Note: the PDK is modified. The flow below ran on IHP SG13G2 with a modified .lib file, in which the cells' delays, pin capacitances and power were randomly rescaled. The results are therefore not those of the original IHP SG13G2. The other PDK files (.lef, .gds, wire RC) are unchanged.

## src/rtl/risc16_prog_loader.sv

```systemverilog
// risc16_prog_loader
//   Boot-time program loader sitting in front of the 16-bit RISC core.
//   It accepts a framed stream of words: a length header, then `len`
//   instruction words, then a 16-bit checksum. The instruction words are
//   written into instruction memory. The core is held in reset until a frame
//   has loaded and its checksum matches.
//
// Ports
//   clk, rst_n             system clock, asynchronous active-low reset
//   start                  begin a load (pulse or level)
//   in_data/valid/ready    word stream; a word transfers when valid & ready
//   imem_we/addr/wdata     instruction memory write port (registered)
//   core_rst_n             active-low reset to the core, high only in DONE
//   busy                   high in HDR, LOAD and CHK
//   done / err / err_code  load result; err_code 1 bad length, 2 checksum, 3 timeout
//
// Build option
//   BOOT_TIMEOUT_EN        when defined, a stream that stalls for
//                          TIMEOUT_CYCLES cycles fails with err_code 3.
//
// state | meaning
// ------+---------------------------------------------------
// IDLE  | after reset, waiting for start
// HDR   | waiting for the length header word
// LOAD  | receiving instruction words and writing imem
// CHK   | waiting for the checksum word
// DONE  | frame verified, core released from reset
// ERR   | load failed, core held in reset, err_code valid
module risc16_prog_loader #(
    parameter int DEPTH          = 16,
    parameter int ADDR_W         = 4,
    parameter int DATA_W         = 16,
    parameter int TIMEOUT_CYCLES = 1024
) (
    input  logic              clk,
    input  logic              rst_n,
    input  logic              start,
    input  logic [DATA_W-1:0] in_data,
    input  logic              in_valid,
    output logic              in_ready,
    output logic              imem_we,
    output logic [ADDR_W-1:0] imem_addr,
    output logic [DATA_W-1:0] imem_wdata,
    output logic              core_rst_n,
    output logic              busy,
    output logic              done,
    output logic              err,
    output logic [1:0]        err_code
);

    if (((1 << ADDR_W) < DEPTH) || (TIMEOUT_CYCLES < 1)) begin : g_param_check
        $error("risc16_prog_loader: ADDR_W too small for DEPTH or TIMEOUT_CYCLES < 1");
    end

    localparam logic [DATA_W-1:0] DEPTH_W = DATA_W'(DEPTH);

    typedef enum logic [2:0] {
        IDLE = 3'd0,
        HDR  = 3'd1,
        LOAD = 3'd2,
        CHK  = 3'd3,
        DONE = 3'd4,
        ERR  = 3'd5
    } state_t;

    state_t            state, state_nx;
    logic [ADDR_W-1:0] wr_cnt, wr_cnt_nx;
    logic [ADDR_W-1:0] len_m1, len_m1_nx;   // length minus one, so DEPTH fits in ADDR_W bits
    logic [DATA_W-1:0] sum, sum_nx;
    logic [1:0]        err_code_nx;
    logic              xfer;
    logic              tmo_hit;

    assign in_ready = (state == HDR) || (state == LOAD) || (state == CHK);
    assign busy     = in_ready;
    assign xfer     = in_valid && in_ready;

`ifdef BOOT_TIMEOUT_EN
    localparam int TW = $clog2(TIMEOUT_CYCLES + 1);
    logic [TW-1:0] tmo_cnt;

    // Counts idle cycles since the last transfer or state entry; the edge on
    // which it would reach TIMEOUT_CYCLES is the one that moves to ERR.
    always_ff @(posedge clk or negedge rst_n) begin
        if (!rst_n) begin
            tmo_cnt <= '0;
        end else if (!busy || xfer || (state_nx != state)) begin
            tmo_cnt <= '0;
        end else if (tmo_cnt != TW'(TIMEOUT_CYCLES)) begin
            tmo_cnt <= tmo_cnt + 1'b1;
        end
    end

    assign tmo_hit = busy && !xfer && (tmo_cnt == TW'(TIMEOUT_CYCLES - 1));
`else
    assign tmo_hit = 1'b0;
`endif

    always_comb begin
        state_nx    = state;
        wr_cnt_nx   = wr_cnt;
        len_m1_nx   = len_m1;
        sum_nx      = sum;
        err_code_nx = err_code;
        case (state)
            IDLE, DONE, ERR: begin
                if (start) begin
                    state_nx    = HDR;
                    err_code_nx = 2'd0;
                end
            end
            HDR: begin
                if (xfer) begin
                    if ((in_data == '0) || (in_data > DEPTH_W)) begin
                        state_nx    = ERR;
                        err_code_nx = 2'd1;
                    end else begin
                        len_m1_nx = ADDR_W'(in_data - 1'b1);
                        wr_cnt_nx = '0;
                        sum_nx    = '0;
                        state_nx  = LOAD;
                    end
                end
            end
            LOAD: begin
                if (xfer) begin
                    sum_nx    = sum + in_data;
                    wr_cnt_nx = wr_cnt + 1'b1;
                    if (wr_cnt == len_m1) begin
                        state_nx = CHK;
                    end
                end
            end
            CHK: begin
                if (xfer) begin
                    if (in_data == sum) begin
                        state_nx    = DONE;
                        err_code_nx = 2'd0;
                    end else begin
                        state_nx    = ERR;
                        err_code_nx = 2'd2;
                    end
                end
            end
            default: state_nx = IDLE;
        endcase
        if (tmo_hit) begin
            state_nx    = ERR;
            err_code_nx = 2'd3;
        end
    end

    always_ff @(posedge clk or negedge rst_n) begin
        if (!rst_n) begin
            state      <= IDLE;
            wr_cnt     <= '0;
            len_m1     <= '0;
            sum        <= '0;
            imem_we    <= 1'b0;
            imem_addr  <= '0;
            imem_wdata <= '0;
            core_rst_n <= 1'b0;
            done       <= 1'b0;
            err        <= 1'b0;
            err_code   <= 2'd0;
        end else begin
            state      <= state_nx;
            wr_cnt     <= wr_cnt_nx;
            len_m1     <= len_m1_nx;
            sum        <= sum_nx;
            imem_we    <= (state == LOAD) && xfer;
            if ((state == LOAD) && xfer) begin
                imem_addr  <= wr_cnt;
                imem_wdata <= in_data;
            end
            core_rst_n <= (state_nx == DONE);
            done       <= (state_nx == DONE);
            err        <= (state_nx == ERR);
            err_code   <= err_code_nx;
        end
    end

endmodule
```

## config.mk

```make
export PLATFORM = ihp-sg13g2
export DESIGN_NAME = risc16_prog_loader
export DESIGN_NICKNAME = d
export VERILOG_FILES = /design/src/rtl/risc16_prog_loader.sv
export SDC_FILE = /design/constraint.sdc
export NUM_CORES = 1
export LEC_CHECK = 0
export ABC_AREA = 1
export BUFFER_PORTS_ARGS = -buffer_cell sg13g2_buf_2
export CAP_MARGIN = 20
export CORE_UTILIZATION = 57
export CTS_BUF_LIST = sg13g2_buf_8 sg13g2_buf_16
export CTS_CLUSTER_SIZE = 8
export DETAILED_ROUTE_END_ITERATION = 8
export LIB_FILES = /design/modified/sg13g2_stdcell_typ_1p20V_25C.lib
export PLACE_DENSITY = 0.82
export SLEW_MARGIN = 40
export SYNTH_ARGS = -nofsm -noshare
export SYNTH_HDL_FRONTEND = slang
export SYNTH_SLANG_ARGS = --single-unit
```

## constraint.sdc

```tcl
create_clock -name clk -period 1.7 [get_ports clk]
set_clock_uncertainty 0.1 [all_clocks]
set_input_delay 0.085 -clock clk [delete_from_list [all_inputs] [get_ports clk]]
set_output_delay 0.085 -clock clk [all_outputs]
set_load 0.02 [all_outputs]
```

## ihp-sg13g2_excerpts/config.mk

```make
# From ihp-sg13g2/config.mk (excerpt)
# The design's config.mk overrides what is set with ?=.
export DONT_USE_CELLS += \
sg13g2_lgcp_1 \
sg13g2_sighold \
sg13g2_slgcp_1 \
sg13g2_dfrbp_2
export CORE_MARGIN ?= 17.5
export PLACE_DENSITY ?= 0.65
export MIN_ROUTING_LAYER    ?= Metal2
export MAX_ROUTING_LAYER    ?= Metal5
```

## ihp-sg13g2_excerpts/tech.lef

```lef
# From ihp-sg13g2/lef/sg13g2_tech.lef (excerpt)
LAYER Metal2
  TYPE ROUTING ;
  DIRECTION VERTICAL ;
  PITCH 0.48 ;
  WIDTH 0.20 ;
END Metal2
LAYER Metal3
  TYPE ROUTING ;
  DIRECTION HORIZONTAL ;
  PITCH 0.42 ;
  WIDTH 0.20 ;
END Metal3
LAYER Metal4
  TYPE ROUTING ;
  DIRECTION VERTICAL ;
  PITCH 0.48 ;
  WIDTH 0.20 ;
END Metal4
LAYER Metal5
  TYPE ROUTING ;
  DIRECTION HORIZONTAL ;
  PITCH 0.42 ;
  WIDTH 0.20 ;
END Metal5
# From ihp-sg13g2/lef/sg13g2_stdcell.lef (excerpt)
SITE CoreSite
  CLASS CORE ;
  SIZE 0.48 BY 3.78 ;
END CoreSite
```

## ihp-sg13g2_excerpts/setRC.tcl

```tcl
# From ihp-sg13g2/setRC.tcl (excerpt)
# Resistance in kohm and capacitance in pF, per um of wire. Final timing uses extracted values instead.
set_layer_rc -layer Metal2 -resistance 2.53519E-03 -capacitance 1.69121E-04
set_layer_rc -layer Metal3 -resistance 1.54329E-03 -capacitance 1.82832E-04
set_layer_rc -layer Metal4 -resistance 6.31424E-04 -capacitance 1.66454E-04
set_layer_rc -layer Metal5 -resistance 6.84051E-04 -capacitance 8.57431E-05
set_wire_rc -signal -resistance 2.07259E-03 -capacitance 1.73072E-04
set_wire_rc -clock -resistance 2.48603E-03 -capacitance 1.44812E-04
```

## ihp-sg13g2_excerpts/modified/cells.lib

```liberty
/* modified .lib: these are not the original PDK's values */
/* An excerpt, not the whole library; the values are the modified ones that the flow read. Cells:
   for some kinds of gate, the type with the most total area after synthesis (run 1). Some cells of
   the worst setup path after synthesis (run 1) are included. Some of that path's arcs have their
   delay table, with only the index points near the path's slews and loads. Further tables are
   examples, with their first few index points only. Other cells, attributes and tables are omitted.
   */
/* /design/modified/sg13g2_stdcell_typ_1p20V_25C.lib (modified) */
library (sg13g2_stdcell_typ_1p20V_25C) {
  delay_model : table_lookup;
  capacitive_load_unit (1,pf);
  leakage_power_unit : "1pW";
  time_unit : "1ns";
  voltage_unit : "1V";
  nom_voltage : 1.2;
  power_lut_template (POWER_7x7ds1) {
    variable_1 : input_transition_time;
    variable_2 : total_output_net_capacitance;
  }
  lu_table_template (TIMING_DELAY_7x7ds1) {
    variable_1 : input_net_transition;
    variable_2 : total_output_net_capacitance;
  }
  power_lut_template (passive_POWER_7x1ds1) {
    variable_1 : input_transition_time;
  }
  cell (sg13g2_a21oi_1) {
    area : 9.072;
    cell_leakage_power : 140.807;
    pin (Y) {
      direction : "output";
      function : "!((A1*A2)+B1)";
      timing () {
        related_pin : "A1";
        timing_sense : negative_unate;
        timing_type : combinational;
        cell_rise (TIMING_DELAY_7x7ds1) {
          index_1 ("0.0186, 0.0966");
          index_2 ("0.001, 0.0234");
          values ( \
            "0.0520703, 0.19836", \
            "0.0806391, 0.23439" \
          );
        }
      }
    }
    pin (A1) {
      direction : "input";
      capacitance : 0.00283308;
    }
    pin (A2) {
      direction : "input";
      capacitance : 0.00286652;
    }
    pin (B1) {
      direction : "input";
      capacitance : 0.00270559;
    }
  }
  cell (sg13g2_and2_1) {
    area : 9.072;
    cell_leakage_power : 174.765;
    pin (X) {
      direction : "output";
      function : "(A*B)";
      timing () {
        related_pin : "A";
        timing_sense : positive_unate;
        timing_type : combinational;
        cell_rise (TIMING_DELAY_7x7ds1) {
          index_1 ("0.0186, 0.0966, 0.174");
          index_2 ("0.001, 0.0234");
          values ( \
            "0.0662975, 0.135082", \
            "0.0984872, 0.168245", \
            "0.119611, 0.190195" \
          );
        }
      }
    }
    pin (A) {
      direction : "input";
      capacitance : 0.00211032;
    }
    pin (B) {
      direction : "input";
      capacitance : 0.00210498;
    }
  }
  cell (sg13g2_buf_1) {
    area : 7.2576;
    cell_leakage_power : 180.92;
    pin (X) {
      direction : "output";
      function : "A";
      timing () {
        related_pin : "A";
        timing_sense : positive_unate;
        timing_type : combinational;
        cell_rise (TIMING_DELAY_7x7ds1) {
          index_1 ("0.0186, 0.0966, 0.174");
          index_2 ("0.001, 0.0234, 0.039");
          values ( \
            "0.0422458, 0.0980178, 0.135057", \
            "0.0705282, 0.126844, 0.163944", \
            "0.0882198, 0.145162, 0.182192" \
          );
        }
      }
    }
    pin (A) {
      direction : "input";
      capacitance : 0.00215022;
    }
  }
  cell (sg13g2_dfrbpq_1) {
    area : 48.9888;
    cell_leakage_power : 505.411;
    pin (Q) {
      direction : "output";
      function : "IQ";
      timing () {
        related_pin : "CLK";
        timing_sense : non_unate;
        timing_type : rising_edge;
        cell_rise (TIMING_DELAY_7x7ds1) {
          index_1 ("0.0186, 0.0966, 0.174");
          index_2 ("0.001, 0.0234");
          values ( \
            "0.140681, 0.1994", \
            "0.174495, 0.233732", \
            "0.197597, 0.256725" \
          );
        }
      }
    }
    pin (CLK) {
      direction : "input";
      capacitance : 0.00293586;
      internal_power () {
        rise_power (passive_POWER_7x1ds1) {
          index_1 ("0.0186, 0.0966, 0.174");
          values ( \
            "0.0082851, 0.00799537, 0.00801517" \
          );
        }
      }
    }
    pin (D) {
      direction : "input";
      capacitance : 0.0015048;
    }
    pin (RESET_B) {
      direction : "input";
      capacitance : 0.00539186;
    }
    ff (IQ,IQN) {
      clear : "RESET_B'";
      clocked_on : "CLK";
      next_state : "D";
    }
  }
  cell (sg13g2_inv_1) {
    area : 5.4432;
    cell_leakage_power : 73.7137;
    pin (Y) {
      direction : "output";
      function : "!(A)";
      timing () {
        related_pin : "A";
        timing_sense : negative_unate;
        timing_type : combinational;
        cell_rise (TIMING_DELAY_7x7ds1) {
          index_1 ("0.0186, 0.0966");
          index_2 ("0.001, 0.0234");
          values ( \
            "0.0302301, 0.124798", \
            "0.0585551, 0.187247" \
          );
        }
      }
    }
    pin (A) {
      direction : "input";
      capacitance : 0.00237998;
    }
  }
  cell (sg13g2_mux2_1) {
    area : 18.144;
    cell_leakage_power : 184.754;
    pin (X) {
      direction : "output";
      function : "(!S*A0)+(S*A1)";
      timing () {
        related_pin : "A0";
        timing_sense : positive_unate;
        timing_type : combinational;
        cell_rise (TIMING_DELAY_7x7ds1) {
          index_1 ("0.0186, 0.0966, 0.174");
          index_2 ("0.001, 0.0234");
          values ( \
            "0.087094, 0.164946", \
            "0.126244, 0.204463", \
            "0.152886, 0.232089" \
          );
        }
      }
    }
    pin (A0) {
      direction : "input";
      capacitance : 0.00225225;
    }
    pin (A1) {
      direction : "input";
      capacitance : 0.00233653;
    }
    pin (S) {
      direction : "input";
      capacitance : 0.00409075;
    }
  }
  cell (sg13g2_nand2_1) {
    area : 7.2576;
    cell_leakage_power : 61.7467;
    pin (Y) {
      direction : "output";
      function : "!(A*B)";
      timing () {
        related_pin : "A";
        timing_sense : negative_unate;
        timing_type : combinational;
        cell_fall (TIMING_DELAY_7x7ds1) {
          index_1 ("0.0186, 0.0966");
          index_2 ("0.001, 0.0234");
          values ( \
            "0.0265314, 0.109245", \
            "0.0465795, 0.145727" \
          );
        }
      }
      internal_power () {
        related_pin : "B";
        rise_power (POWER_7x7ds1) {
          index_1 ("0.0186, 0.0966");
          index_2 ("0.001, 0.0234, 0.039");
          values ( \
            "0.00143861, 0.00154742, 0.00152922", \
            "0.00132611, 0.00144703, 0.00145086" \
          );
        }
      }
    }
    pin (A) {
      direction : "input";
      capacitance : 0.00320338;
    }
    pin (B) {
      direction : "input";
      capacitance : 0.00330571;
    }
  }
  cell (sg13g2_nand2_2) {
    area : 10.8864;
    pin (Y) {
      direction : "output";
      function : "!(A*B)";
      timing () {
        related_pin : "A";
        timing_sense : negative_unate;
        timing_type : combinational;
        cell_rise (TIMING_DELAY_7x7ds1) {
          index_1 ("0.0186, 0.0966");
          index_2 ("0.001, 0.0468");
          values ( \
            "0.0179914, 0.0762899", \
            "0.0342953, 0.11383" \
          );
        }
        cell_fall (TIMING_DELAY_7x7ds1) {
          index_1 ("0.0186, 0.0966");
          index_2 ("0.001, 0.0468");
          values ( \
            "0.0244279, 0.113069", \
            "0.0428245, 0.149499" \
          );
        }
      }
    }
    pin (A) {
      direction : "input";
      capacitance : 0.0062067;
    }
    pin (B) {
      direction : "input";
      capacitance : 0.00634157;
    }
  }
  cell (sg13g2_nand3_1) {
    area : 9.072;
    pin (Y) {
      direction : "output";
      function : "!(A*B*C)";
      timing () {
        related_pin : "A";
        timing_sense : negative_unate;
        timing_type : combinational;
        cell_fall (TIMING_DELAY_7x7ds1) {
          index_1 ("0.0186, 0.0966");
          index_2 ("0.001, 0.0234");
          values ( \
            "0.038658, 0.158614", \
            "0.0610901, 0.191031" \
          );
        }
      }
    }
    pin (A) {
      direction : "input";
      capacitance : 0.00319654;
    }
    pin (B) {
      direction : "input";
      capacitance : 0.00334053;
    }
    pin (C) {
      direction : "input";
      capacitance : 0.00330688;
    }
  }
  cell (sg13g2_nor2_1) {
    area : 7.2576;
    cell_leakage_power : 79.6066;
    pin (Y) {
      direction : "output";
      function : "!(A+B)";
      timing () {
        related_pin : "A";
        timing_sense : negative_unate;
        timing_type : combinational;
        cell_rise (TIMING_DELAY_7x7ds1) {
          index_1 ("0.0186, 0.0966, 0.174");
          index_2 ("0.001, 0.0234, 0.039");
          values ( \
            "0.0453037, 0.18675, 0.283712", \
            "0.0708594, 0.220363, 0.317651", \
            "0.0847454, 0.249692, 0.34822" \
          );
        }
      }
      internal_power () {
        related_pin : "B";
        rise_power (POWER_7x7ds1) {
          index_1 ("0.0186, 0.0966, 0.174");
          index_2 ("0.001, 0.0234, 0.039");
          values ( \
            "0.00191086, 0.00226826, 0.00227041", \
            "0.0018395, 0.00205158, 0.00208197", \
            "0.00197131, 0.00203266, 0.00204895" \
          );
        }
      }
    }
    pin (A) {
      direction : "input";
      capacitance : 0.00246295;
    }
    pin (B) {
      direction : "input";
      capacitance : 0.00236444;
    }
  }
  cell (sg13g2_o21ai_1) {
    area : 9.072;
    cell_leakage_power : 172.23;
    pin (Y) {
      direction : "output";
      function : "!((A1+A2)*B1)";
      timing () {
        related_pin : "A1";
        timing_sense : negative_unate;
        timing_type : combinational;
        cell_rise (TIMING_DELAY_7x7ds1) {
          index_1 ("0.0186, 0.0966, 0.174");
          index_2 ("0.001, 0.0234");
          values ( \
            "0.0634994, 0.212446", \
            "0.0905809, 0.24323", \
            "0.10819, 0.269577" \
          );
        }
      }
    }
    pin (A1) {
      direction : "input";
      capacitance : 0.00374242;
    }
    pin (A2) {
      direction : "input";
      capacitance : 0.00370807;
    }
    pin (B1) {
      direction : "input";
      capacitance : 0.00356269;
    }
  }
  cell (sg13g2_xor2_1) {
    area : 14.5152;
    cell_leakage_power : 225.477;
    pin (X) {
      direction : "output";
      function : "(A^B)";
      timing () {
        related_pin : "A";
        timing_sense : non_unate;
        timing_type : combinational;
        cell_rise (TIMING_DELAY_7x7ds1) {
          index_1 ("0.0186, 0.0966, 0.174");
          index_2 ("0.001, 0.0234, 0.039");
          values ( \
            "0.0499173, 0.162067, 0.238878", \
            "0.0742387, 0.190202, 0.267263", \
            "0.0891225, 0.213886, 0.291592" \
          );
        }
      }
    }
    pin (A) {
      direction : "input";
      capacitance : 0.00517074;
    }
    pin (B) {
      direction : "input";
      capacitance : 0.00462205;
    }
  }
}
```

Results with the modified .lib:
Word-level counts from Yosys, hierarchy flattened
Cells that the tools add are included.

storage, ports and cells
  flip-flop bits (word level) = 52
  output and inout bits = 28
  word-level logic and storage cells = 65

operators by class
  add/subtract/negate cells = 3
  $lt $le $gt $ge = 1
  equality and inequality tests = 15
  mux-type cells = 22
  bitwise operators = 1
  reductions and logical operators = 13

operators by type and width
  operator                                                        count
  2-to-1 mux 16 bit                                               3
  one-hot mux 16 bit (2 select lines)                             1
  2-to-1 mux 3 bit                                                6
  adder 16 bit                                                    1
  equality test 16 bit                                            1
  greater-than comparator 16 x 5 -> 1 bit, second input constant  1
  zero test 16 bit                                                1
  equality test 3 bit, second input constant                      4
  2-to-1 mux 4 bit                                                3
  one-hot mux 3 bit (4 select lines)                              1
  2-to-1 mux 2 bit                                                5
  inequality test 2 bit, second input constant                    5
  one-hot mux 4 bit (2 select lines)                              1
  equality test 3 x 2 -> 1 bit, second input constant             2
  one-hot mux 2 bit (3 select lines)                              1
  AND reduction 5 bit                                             1
  adder 4 x 1 -> 4 bit, second input constant                     1
  equality test 4 bit                                             1
  AND reduction 4 bit                                             1
  subtractor 4 x 1 -> 4 bit, second input constant                1
  equality test 3 x 1 -> 1 bit, second input constant             1
  zero test 3 bit                                                 1
  logical OR 1 bit                                                3
  AND reduction 3 bit                                             1
  7 further kinds                                                 8

Logic depth before layout (Yosys ltp)
Gate-level depths: netlist (run 1).

  word-level depth = 7
  mapped depth = 20
  mapped depth without buffers = 20

Worst setup path after synthesis (run 1)
Ideal clock, no wire load.

  kind = reg2reg
  from = register sum[0]
  to = register sum[15]
  arrival time = 1181 ps
  data required time = 1493 ps
  setup slack = 312 ps
  cell stages (with the launch flop) = 20
  buffers on the path = 0
  clock period less this slack = 1388 ps
  path through = dfrbpq_1 -> nand2_2 -> o21ai_1 -> nand2_1 -> nand2_2 -> nand2_2 -> nand3_1 -> nand3_1 -> nand2b_1 -> nand3_1 -> nand2_1 -> nand2_1 -> nand2b_1 -> nand2_2 -> nand2_2 -> nand3_1 -> nand2_1 -> nand2_1 -> nand3_1 -> nand2_1

between the ends
  longest elaborated chain between the ends = 3

ends and longest elaborated chain
  element                              line  source
  start: declaration                   69    logic [DATA_W-1:0] sum, sum_nx;
  start signal: assignment             170   sum <= sum_nx;
  adder 16 bit                         127   sum_nx = sum + in_data;
  2-to-1 mux 16 bit                    126   if (xfer) begin
  one-hot mux 16 bit (2 select lines)  105   case (state)

Every way passes these cells. The select of a mux whose other input is x is not followed.
A chain may end at the register's enable or synchronous reset.

Final worst setup path (run 1)
Same ends and word-level chain as after synthesis.

Use of the excerpt's cells after synthesis (run 1)
cells by type
  cell type         count  total area (µm²)
  dfrbpq_1          52     2547.4
  nand2_1           62     450.0
  nor2_1            53     384.7
  inv_1             53     288.5
  a21oi_1           30     272.2
  o21ai_1           26     235.9
  nand3_1           17     154.2
  xor2_1            9      130.6
  mux2_1            5      90.7
  nand2_2           8      87.1
  buf_1             9      65.3
  and2_1            2      18.1
  other types (15)  40     450.0
  all cells         366    5174.7

Cell delays on the worst setup path before layout (run 1)
Ideal clock, no wire load.

start of the path
  kind = reg2reg
  launch clock arrival = 0.0000 ns

arcs
  cell type  arc       transitions   input slew (ns)  fanout  load capacitance (pF)  cell delay (ns)
  dfrbpq_1   CLK -> Q  rise -> rise  0.0000           3       0.0137                 0.1659
  nand2_2    B -> Y    rise -> fall  0.0594           3       0.0093                 0.0574
  o21ai_1    A1 -> Y   fall -> rise  0.0382           2       0.0057                 0.1016
  nand2_1    A -> Y    rise -> fall  0.0890           2       0.0093                 0.0809
  nand2_2    A -> Y    fall -> rise  0.0659           2       0.0087                 0.0399
  nand2_2    A -> Y    rise -> fall  0.0324           3       0.0095                 0.0447
  nand3_1    A -> Y    fall -> rise  0.0429           2       0.0065                 0.0441
  nand3_1    A -> Y    rise -> fall  0.0434           3       0.0095                 0.0928
  nand2b_1   B -> Y    fall -> rise  0.0920           2       0.0054                 0.0584
  nand3_1    A -> Y    rise -> fall  0.0442           1       0.0032                 0.0579
  nand2_1    A -> Y    fall -> rise  0.0487           2       0.0078                 0.0466
  nand2_1    A -> Y    rise -> fall  0.0415           1       0.0032                 0.0411
  nand2b_1   B -> Y    fall -> rise  0.0310           3       0.0130                 0.0584
  nand2_2    A -> Y    rise -> fall  0.0603           1       0.0061                 0.0452
  nand2_2    A -> Y    fall -> rise  0.0337           2       0.0078                 0.0305
  nand3_1    A -> Y    rise -> fall  0.0335           2       0.0063                 0.0719
  nand2_1    A -> Y    fall -> rise  0.0737           1       0.0032                 0.0401
  nand2_1    A -> Y    rise -> fall  0.0323           1       0.0032                 0.0383
  nand3_1    A -> Y    fall -> rise  0.0301           1       0.0032                 0.0315
  nand2_1    A -> Y    rise -> fall  0.0405           1       0.0015                 0.0342

end of the path
  arrival time = 1.1812 ns
  data required time = 1.4931 ns
  setup slack = 0.3119 ns

Results with the modified .lib:
==> results of run 1 <==
Yosys cell counts, drive strengths merged:
master   n
nand4    3
nand3b   1
and2     2
mux2     5
a221oi   1
nor2    55
a21o     3
nand2   70
a21oi   30
and3     1
nor4     5
inv     58
nor3     4
xor2     9
nand3   17
dfrbpq  52
xnor2    6
o21ai   26
buf      9
nand2b   5
nor2b    4
final cells by class:
| class | count | area [sq um] |
|---|---|---|
| clock buffers | 9 | 212 |
| clock inverters | 4 | 21.8 |
| fillers | 419 | 2630 |
| inverters | 58 | 328 |
| multi-input cells | 247 | 2260 |
| flip-flops and latches | 52 | 2550 |
| repair buffers | 67 | 572 |
how the worst max path moves through the flow:
| stage | start | to | cells past startpoint |
|---|---|---|---|
| 2_1_floorplan | sum[0] | sum[15] | 19 |
| 3_3_place_gp | sum[0] | sum[14] | 20 |
| 3_5_place_dp | sum[0] | sum[14] | 20 |
| 4_1_cts | sum[0] | sum[14] | 20 |
| 5_1_grt | sum[0] | sum[14] | 20 |
| 6_report | sum[0] | sum[15] | 19 |
repair_timing:
item                       4_1_cts  5_1_grt
resized for setup                0        7
setup endpoints to repair        0        3
hold buffers                     0        0
flip-flops by register name, indices dropped and copies added, names as in the netlist:
register / count
done: 1
err: 1
err_code: 2
imem_addr: 4
imem_wdata: 16
imem_we: 1
len_m1: 4
state: 3
sum: 16
wr_cnt: 4
kinds of logic after synthesis:
family | after synthesis | share of synthesized area (%)
muxes | 5 | 1.75
and+or+nand+nor | 167 | 26.4
DFF | 52 | 49.2
buffers and inverters | 67 | 7.61
AOI/OAI and AO/OA | 60 | 10.8
xor gates and xnor gates | 15 | 4.21
per-layer routing:
layer / share of wire, % / wire (um) / vias to the layer above
Metal1: - / - / 1338
Metal2: 52 / 5030 / 1127
Metal3: 43 / 4150 / 67
Metal4: 4.7 / 449 / 0
Metal5: 0 / 0 / -
worst max-delay path: stages, from the launching register on:
cell	delay [ns]
dfrbpq_2	0.18
nand2_2	0.06
o21ai_1	0.14
nand2_1	0.10
nand2_2	0.05
nand2_2	0.05
nand3_1	0.06
nand3_1	0.11
nand2b_1	0.07
nand3_1	0.06
nand2_1	0.06
nand2_1	0.06
nand2b_2	0.05
nand2_2	0.04
nand2_2	0.03
nand3_1	0.09
nand2_1	0.05
nand2_1	0.05
nand3_1	0.04
nand2_1	0.05
through the flow:
stage | hold WS [ns] | setup slack (ns) | area, sq um | power (uW) | utilization, %
after global placement | 0.151 | 0.151 | 5680 | 1930 | 66.2
after floorplan | 0.0604 | 0.312 | 5170 | 1770 | -
after CTS | 0.0263 | 0.0747 | 5910 | 2530 | 69.0
after global routing | 0.0234 | -0.00755 | 5950 | 2650 | 69.3
after detailed placement | 0.158 | 0.0928 | 5680 | 1950 | 66.2
final | 0.0269 | 0.102 | 5950 | 2520 | 69.3
cell usage in the layout (no fill, tap or decap):
cell / netlist / final
nand2b_1: 5 / 4
dfrbpq_2: 0 / 1
and2_1: 2 / 2
inv_1: 53 / 57
a21o_1: 3 / 3
buf_8: 0 / 9
a21oi_1: 30 / 30
nand2_2: 8 / 12
nor3_2: 1 / 1
xnor2_1: 6 / 6
nor2b_1: 4 / 4
nor2_2: 2 / 2
dfrbpq_1: 52 / 51
buf_2: 0 / 47
nand3b_1: 1 / 1
nand4_1: 3 / 3
nand2b_2: 0 / 1
buf_1: 9 / 20
and3_2: 1 / 1
mux2_1: 5 / 5
xor2_1: 9 / 9
nand3_1: 17 / 17
nor4_2: 1 / 2
o21ai_1: 26 / 26
inv_4: 1 / 1
nor2_1: 53 / 53
nand2_1: 62 / 58
a221oi_1: 1 / 1
nor4_1: 4 / 3
inv_2: 4 / 4
nor3_1: 3 / 3
power groups by stage:
stage               combinational, uW  sequential [uW]  clock, uW
floorplan                         299             1470          0
global placement                  492             1430          0
detailed placement                509             1440          0
CTS                               513             1430        582
global route                      578             1450        626
finish                            518             1430        572
==> impl_metrics.env, run 1 <==
export IMPL_drv_fanout=0
export IMPL_combPwrFrac_pct=20.5
export IMPL_cp_start_kind="flop"
export IMPL_via_per_inst=5.79
export IMPL_max_freq_mhz=626
export IMPL_netlist_area_leader_share_pct=49.2
export IMPL_cellPowerDensity_nw_per_um2=424
export IMPL_syn2layout_area_growth_pct=14.9
export IMPL_ys_ff_latch=52
export IMPL_r2r_start="sum[0]"
export IMPL_worst_path_max_fanout=3
export IMPL_fin_cells=437
export IMPL_min_period_over_period_pct=94.0
export IMPL_slew_violations=0
export IMPL_drc=0
export IMPL_ios=48
export IMPL_die_h_um=130
export IMPL_gp_routability_congestion=0.478
export IMPL_cts_root_buf="buf_8"
export IMPL_gr_usage_metal2_pct=20.8
export IMPL_grt_pass1_vias=2419
export IMPL_p_sw_uw=714
export IMPL_dp_hpwl_mm=7.72
export IMPL_grt_usage_pct=7.82
export IMPL_r2r_cells=19
export IMPL_synth_top_area_cell="dfrbpq_1"
export IMPL_cts_buffers=9
export IMPL_dr_pass1_iters=4
export IMPL_worstMarginPinSlew_ns=0.215
export IMPL_maxCapViolations=0
export IMPL_yosysWarnings=1
export IMPL_clock_latency_ns=0.14
export IMPL_rsz0062_at_grt="yes"
export IMPL_switching_share_pct=28.3
export IMPL_antenna_found_initial=0
export IMPL_relSlewSlack_pct=91.4
export IMPL_top_usage_layer="Metal2"
export IMPL_pwr_share_clk_pct=22.7
export IMPL_wl_per_cell_um=22.0
export IMPL_p_int_uw=1810
export IMPL_antenna_left=0
export IMPL_syn_inst=366
export IMPL_synthTopCellsByArea="dfrbpq_1 (49%), nand2_1 (8.7%), nor2_1 (7.4%)"
export IMPL_outcome="completed"
export IMPL_postCtsSetupBuffers=0
export IMPL_end_kind="flop"
export IMPL_diodes=0
export IMPL_reg2reg_to="sum[15]"
export IMPL_grt_max_degree=9
export IMPL_cts_tree="built"
export IMPL_wirelength_mm=9.63
export IMPL_placed_cells=424
export IMPL_vias=2532
export IMPL_ys_types=27
export IMPL_cts_sinks=52
export IMPL_hold_viol_final=0
export IMPL_tns_ns=0
export IMPL_grt_pass1_wl_mm=15.0
export IMPL_rows=24
export IMPL_max_vdd_ir_drop_uv=2920
export IMPL_finalCriticalPeriod_ns=1.60
export IMPL_drtIter0Drc=138
export IMPL_hold_class="input pin to asynchronous set/reset pin"
export IMPL_syn_nets=386
export IMPL_dieArea_sq_um=17000
export IMPL_r2r_slack_ns=0.10
export IMPL_clockBufferDepth=2
export IMPL_crit_required_ns=1.64
export IMPL_initial_core_util_pct=60.3
export IMPL_setup_viol=0
export IMPL_synth_seq_area_share_pct=49.2
export IMPL_power_frac_seq_pct=56.8
export IMPL_die_w_um=130
export IMPL_core_area_sq_um=8580
export IMPL_timing_worst_setup_path_type="flop to flop"
export IMPL_path_clk_slew_ns=0.03
export IMPL_cp_data_arrival_time_ns=1.54
export IMPL_p_leak_uw=0.212
export IMPL_use_metal4_pct=0
export IMPL_netlist_area_sq_um=5170
export IMPL_portBuffers=47
export IMPL_drive_above_1_share_pct=18.5
export IMPL_htreeDepth=3
export IMPL_grt_overflow_total=0
export IMPL_nets=455
export IMPL_use_metal3_pct=11.6
export IMPL_avgSynthCellArea_sq_um=14.1
export IMPL_n_tap_cell=0
Note: power is estimated with default switching activity, not from simulation.
==> run 2, diff against run 1 <==
- REMOVE_ABC_BUFFERS: unset -> 1
Results with the modified .lib:
==> impl_metrics.env, run 2 (synthesis results as in run 1) <==
export IMPL_outcome="completed"
export IMPL_wl_per_cell_um=20.6
export IMPL_placed_cells=425
export IMPL_hold_class="input pin to asynchronous set/reset pin"
export IMPL_slowest_delay_ns=0.17
export IMPL_layout_common_cells="nand2_1 (60), inv_1 (57), nor2_1 (53), dfrbpq_1 (51), buf_2 (47)"
export IMPL_antenna_found_initial=0
export IMPL_metal3_length_mm=3.94
export IMPL_syn2layout_area_growth_pct=14.9
export IMPL_cts_sinks=52
export IMPL_critical_path_cell_chain="nor2_1, o21ai_1, nand2_1, nand2_2, nand2_2, nand3_1, nand3_1, nand2_1, nand2_2, nand2_1, nand3_1, nand2_2, nand2_1, nand2_1, nand2_2, nand2_2, nand2_1, nand2_1, nand3_1, nand2_1"
export IMPL_dr_max_layer_used="Metal5"
export IMPL_core_area_sq_um=8580
export IMPL_grt_usage_pct=7.64
export IMPL_die_h_um=130
export IMPL_rows=24
export IMPL_finalCriticalPeriod_ns=1.55
export IMPL_path_clk_slew_ns=0.03
export IMPL_worstMarginPinSlew_ns=0.270
export IMPL_placed_cell_area_sq_um=5690
export IMPL_tns_ns=0
export IMPL_n_tap_cell=0
export IMPL_cts_tree="built"
export IMPL_drv_fanout=0
export IMPL_setup_ws_ns=0.150
export IMPL_fin_cells=440
export IMPL_crit_top_cell="nand2_1"
export IMPL_r2r_slack_ns=0.15
export IMPL_critPathLaunch="sum[1]"
export IMPL_postCtsHoldBufs=0
export IMPL_htreeDepth=3
export IMPL_timing_worst_setup_path_type="flop to flop"
export IMPL_drc=0
export IMPL_dp_hpwl_mm=7.35
export IMPL_r2r_start="sum[1]"
export IMPL_crit_slowest_cell="dfrbpq_1"
export IMPL_p_leak_uw=0.209
export IMPL_crit_required_ns=1.64
export IMPL_die_w_um=130
export IMPL_relSlewSlack_pct=89.2
export IMPL_setup_viol=0
export IMPL_slew_violations=0
export IMPL_fin_hold_ws_ns=0.0260
export IMPL_nets=458
export IMPL_vias=2482
export IMPL_cp_data_arrival_time_ns=1.49
export IMPL_max_vdd_ir_drop_uv=3710
export IMPL_dr_pass1_iters=4
export IMPL_critPathTopFamily="simple AND/OR/NAND/NOR gates"
export IMPL_wirelength_mm=9.08
export IMPL_cts_root_buf="buf_8"
export IMPL_cp_start_kind="flop"
export IMPL_dieArea_sq_um=17000
export IMPL_cellPowerDensity_nw_per_um2=420
export IMPL_wl_metal4_um=262
export IMPL_grt_overflow_total=0
export IMPL_finish_instance_area_sq_um=5950
export IMPL_drive_above_1_share_pct=17.5
export IMPL_cts_buffers=9
export IMPL_max_freq_mhz=645
export IMPL_grt_pass1_wl_mm=15.1
export IMPL_min_period_over_period_pct=91.2
export IMPL_initial_core_util_pct=60.3
export IMPL_end_kind="flop"
export IMPL_grt_pass1_vias=2561
export IMPL_pre_cts_ws_ns=0.126
export IMPL_layout_commonest_cell="nand2_1"
export IMPL_grt_max_degree=9
export IMPL_gp_routability_congestion=0.468
export IMPL_wirelength_metal2_mm=4.83
export IMPL_worst_path_buf_inv=0
export IMPL_maxCapViolations=0
export IMPL_r2r_cells=20
export IMPL_drtIter0Drc=134
export IMPL_via_per_inst=5.64
export IMPL_reg_top3="imem_wdata x16, sum x16"
export IMPL_hold_viol_final=0
export IMPL_reg2reg_to="sum[14]"
export IMPL_portBuffers=47
export IMPL_clock_latency_ns=0.14
export IMPL_antenna_left=0
export IMPL_diodes=0
export IMPL_clockBufferDepth=2
export IMPL_ios=48
export IMPL_worst_path_max_fanout=3
## run 2: layout make-up
cell class	count	area [sq um]
Clock buffer	9	212
Clock inverter	4	21.8
Fill cell	424	2630
Inverter	58	328
Multi-Input combinational cell	247	2240
Sequential cell	52	2550
Timing Repair Buffer	70	593
## run 2: worst max-delay path by stage
stage | cells after the start | slack, ns | endpoint
2_1_floorplan | 8 | -0.70 | sum[10]
3_3_place_gp | 19 | 0.21 | sum[15]
3_5_place_dp | 20 | 0.13 | sum[14]
4_1_cts | 20 | 0.12 | sum[14]
5_1_grt | 20 | -0.01 | sum[14]
6_report | 20 | 0.15 | sum[14]
## run 2: report_power, final
| part | switching [uW] | internal [uW] |
|---|---|---|
| clock network | 296 | 270 |
| registers | 56.5 | 1370 |
| logic | 337 | 165 |
| total | 689 | 1810 |
## run 2: stage by stage
stage | total power [uW] | utilization (%)
after global placement | 1920 | 66.3
after floorplan | 1760 | -
after detailed placement | 1940 | 66.3
final | 2500 | 69.3
after CTS | 2510 | 69.0
after global routing | 2640 | 69.3
## run 2: repair_timing
item | in CTS | in global routing
setup buffers | 0 | 2
setup endpoints to repair | 0 | 2
hold endpoints to repair | 0 | 0
resized for setup | 0 | 3
## run 2: per-layer routing
| layer | vias up | global-route usage, % |
|---|---|---|
| Metal5 | - | 0 |
| Metal4 | 3 | 0 |
| Metal3 | 46 | 11.9 |
| Metal2 | 1087 | 19.6 |
| Metal1 | 1346 | - |
==> run 3, diff against run 2 <==
- RECOVER_POWER: unset -> 25
Results with the modified .lib:
==> impl_metrics.env, run 3 (synthesis results as in run 1) <==
export IMPL_outcome="completed"
export IMPL_gr_usage_metal2_pct=19.6
export IMPL_grt_pass1_vias=2561
export IMPL_reg2reg_to="sum[14]"
export IMPL_grt_usage_pct=7.64
export IMPL_r2r_cells=20
export IMPL_initial_core_util_pct=60.3
export IMPL_fin_util_pct=69.2
export IMPL_placed_cells=425
export IMPL_cts_tree="built"
export IMPL_wirelength_metal2_mm=4.96
export IMPL_p_int_uw=1810
export IMPL_reg_top3="imem_wdata x16, sum x16"
export IMPL_cts_buffers=9
export IMPL_crit_required_ns=1.64
export IMPL_cellPowerDensity_nw_per_um2=421
export IMPL_max_freq_mhz=644
export IMPL_setup_viol=0
export IMPL_cts_root_buf="buf_8"
export IMPL_syn2layout_area_growth_pct=14.7
export IMPL_top_usage_layer="Metal2"
export IMPL_fin_cells=440
export IMPL_slowest_delay_ns=0.17
export IMPL_vias=2485
export IMPL_use_metal3_pct=11.9
export IMPL_wl_metal4_um=153
export IMPL_relSlewSlack_pct=88.8
export IMPL_end_kind="flop"
export IMPL_diodes=0
export IMPL_metal3_length_mm=4.01
export IMPL_power_frac_seq_pct=57.3
export IMPL_clock_latency_ns=0.14
export IMPL_cp_data_arrival_time_ns=1.49
export IMPL_gp_routability_congestion=0.468
export IMPL_postCtsHoldBufs=0
export IMPL_clockBufferDepth=2
export IMPL_dieArea_sq_um=17000
export IMPL_finish_instance_area_sq_um=5930
export IMPL_drive_above_1_share_pct=15.9
export IMPL_fillerInstances=426
export IMPL_hold_depth=2
export IMPL_grt_overflow_total=0
export IMPL_worstMarginPinSlew_ns=0.280
export IMPL_ios=48
export IMPL_multiInputGateArea_sq_um=2240
export IMPL_n_tap_cell=0
export IMPL_die_w_um=130
export IMPL_fin_hold_ws_ns=0.0334
export IMPL_pwr_share_clk_pct=22.7
export IMPL_max_vdd_ir_drop_uv=3180
export IMPL_rows=24
export IMPL_via_per_inst=5.65
export IMPL_antenna_found_initial=0
export IMPL_min_period_over_period_pct=91.4
export IMPL_finalCriticalPeriod_ns=1.55
export IMPL_grt_pass1_wl_mm=15.1
export IMPL_worst_path_max_fanout=3
export IMPL_combPwrFrac_pct=20.0
export IMPL_p_leak_uw=0.209
export IMPL_use_metal4_pct=0
export IMPL_path_clk_slew_ns=0.03
export IMPL_drtIter0Drc=131
export IMPL_r2r_slack_ns=0.15
export IMPL_wirelength_mm=9.13
export IMPL_hold_class="input pin to flop"
export IMPL_timing_worst_setup_path_type="flop to flop"
export IMPL_wl_per_cell_um=20.7
export IMPL_portBuffers=47
export IMPL_hold_viol_final=0
export IMPL_setup_ws_ns=0.147
export IMPL_drv_fanout=0
export IMPL_pre_cts_ws_ns=0.126
export IMPL_r2r_start="sum[1]"
export IMPL_layout_common_cells="nand2_1 (60), inv_1 (57), nor2_1 (53), dfrbpq_1 (51), buf_2 (40)"
export IMPL_htreeDepth=3
export IMPL_antenna_left=0
export IMPL_dr_pass1_iters=4
export IMPL_placed_cell_area_sq_um=5690
export IMPL_cts_sinks=52
export IMPL_switching_share_pct=27.7
export IMPL_maxCapViolations=0
export IMPL_cp_start_kind="flop"
export IMPL_drc=0
export IMPL_layout_commonest_cell="nand2_1"
export IMPL_slew_violations=0
export IMPL_p_sw_uw=690
export IMPL_dp_hpwl_mm=7.35
export IMPL_crit_top_cell="nand2_1"
export IMPL_die_h_um=130
export IMPL_hold_end="len_m1[0]"
export IMPL_critical_path_cell_chain="nor2_1, o21ai_1, nand2_1, nand2_2, nand2_2, nand3_1, nand3_1, nand2_1, nand2_2, nand2_1, nand3_1, nand2_2, nand2_1, nand2_1, nand2_2, nand2_2, nand2_1, nand2_1, nand3_1, nand2_1"
export IMPL_crit_slowest_cell="dfrbpq_1"
export IMPL_holdCritStartpoint="in_data[0]"
export IMPL_ff_latch_area_sq_um=2550
export IMPL_nets=458
export IMPL_grt_max_degree=9
export IMPL_core_area_sq_um=8580
run 3: critical path: cells and delay by family (launching register included):
family	cells	cell delay [ns]
AND/OR/NAND/NOR	19	1.05
AO/OA/AOI/OAI	1	0.13
flip-flops	1	0.17
run 3: worst max path at each step:
stage                     cells past startpoint     start       to
after global routing                         20    sum[1]  sum[14]
after detailed placement                     20    sum[0]  sum[14]
after CTS                                    20    sum[0]  sum[14]
final                                        20    sum[1]  sum[14]
after global placement                       19    sum[0]  sum[15]
after floorplan                               8  state[1]  sum[10]
run 3: area by class of cell:
class	count	area share (%)
Timing Repair Buffer	70	9.79
Inverter	58	5.54
Clock inverter	4	0.367
Sequential cell	52	43.0
Multi-Input combinational cell	247	37.8
Clock buffer	9	3.58
run 3: metrics by stage:
step	TNS (ns)	total power [uW]
2_1_floorplan	-12.73	1760
3_3_place_gp	0	1920
3_5_place_dp	0	1940
4_1_cts	0	2510
5_1_grt	-0.0140	2630
6_report	0	2500
run 3: layer usage:
layer,part of all wire (%),vias up
Metal5,0,-
Metal4,1.7,0
Metal3,44,37
Metal2,54,1103
Metal1,-,1345
run 3: power by group through the flow:
stage               sequential [uW]  clock [uW]  combinational [uW]
finish                         1430         566                 500
global route                   1440         624                 569
global placement               1430           0                 488
CTS                            1430         579                 502
detailed placement             1440           0                 498
floorplan                      1470           0                 292
run 3: timing repair:
item / in CTS / in global routing
setup buffers: 0 / 2
setup endpoints to repair: 0 / 2
resized for setup: 0 / 3
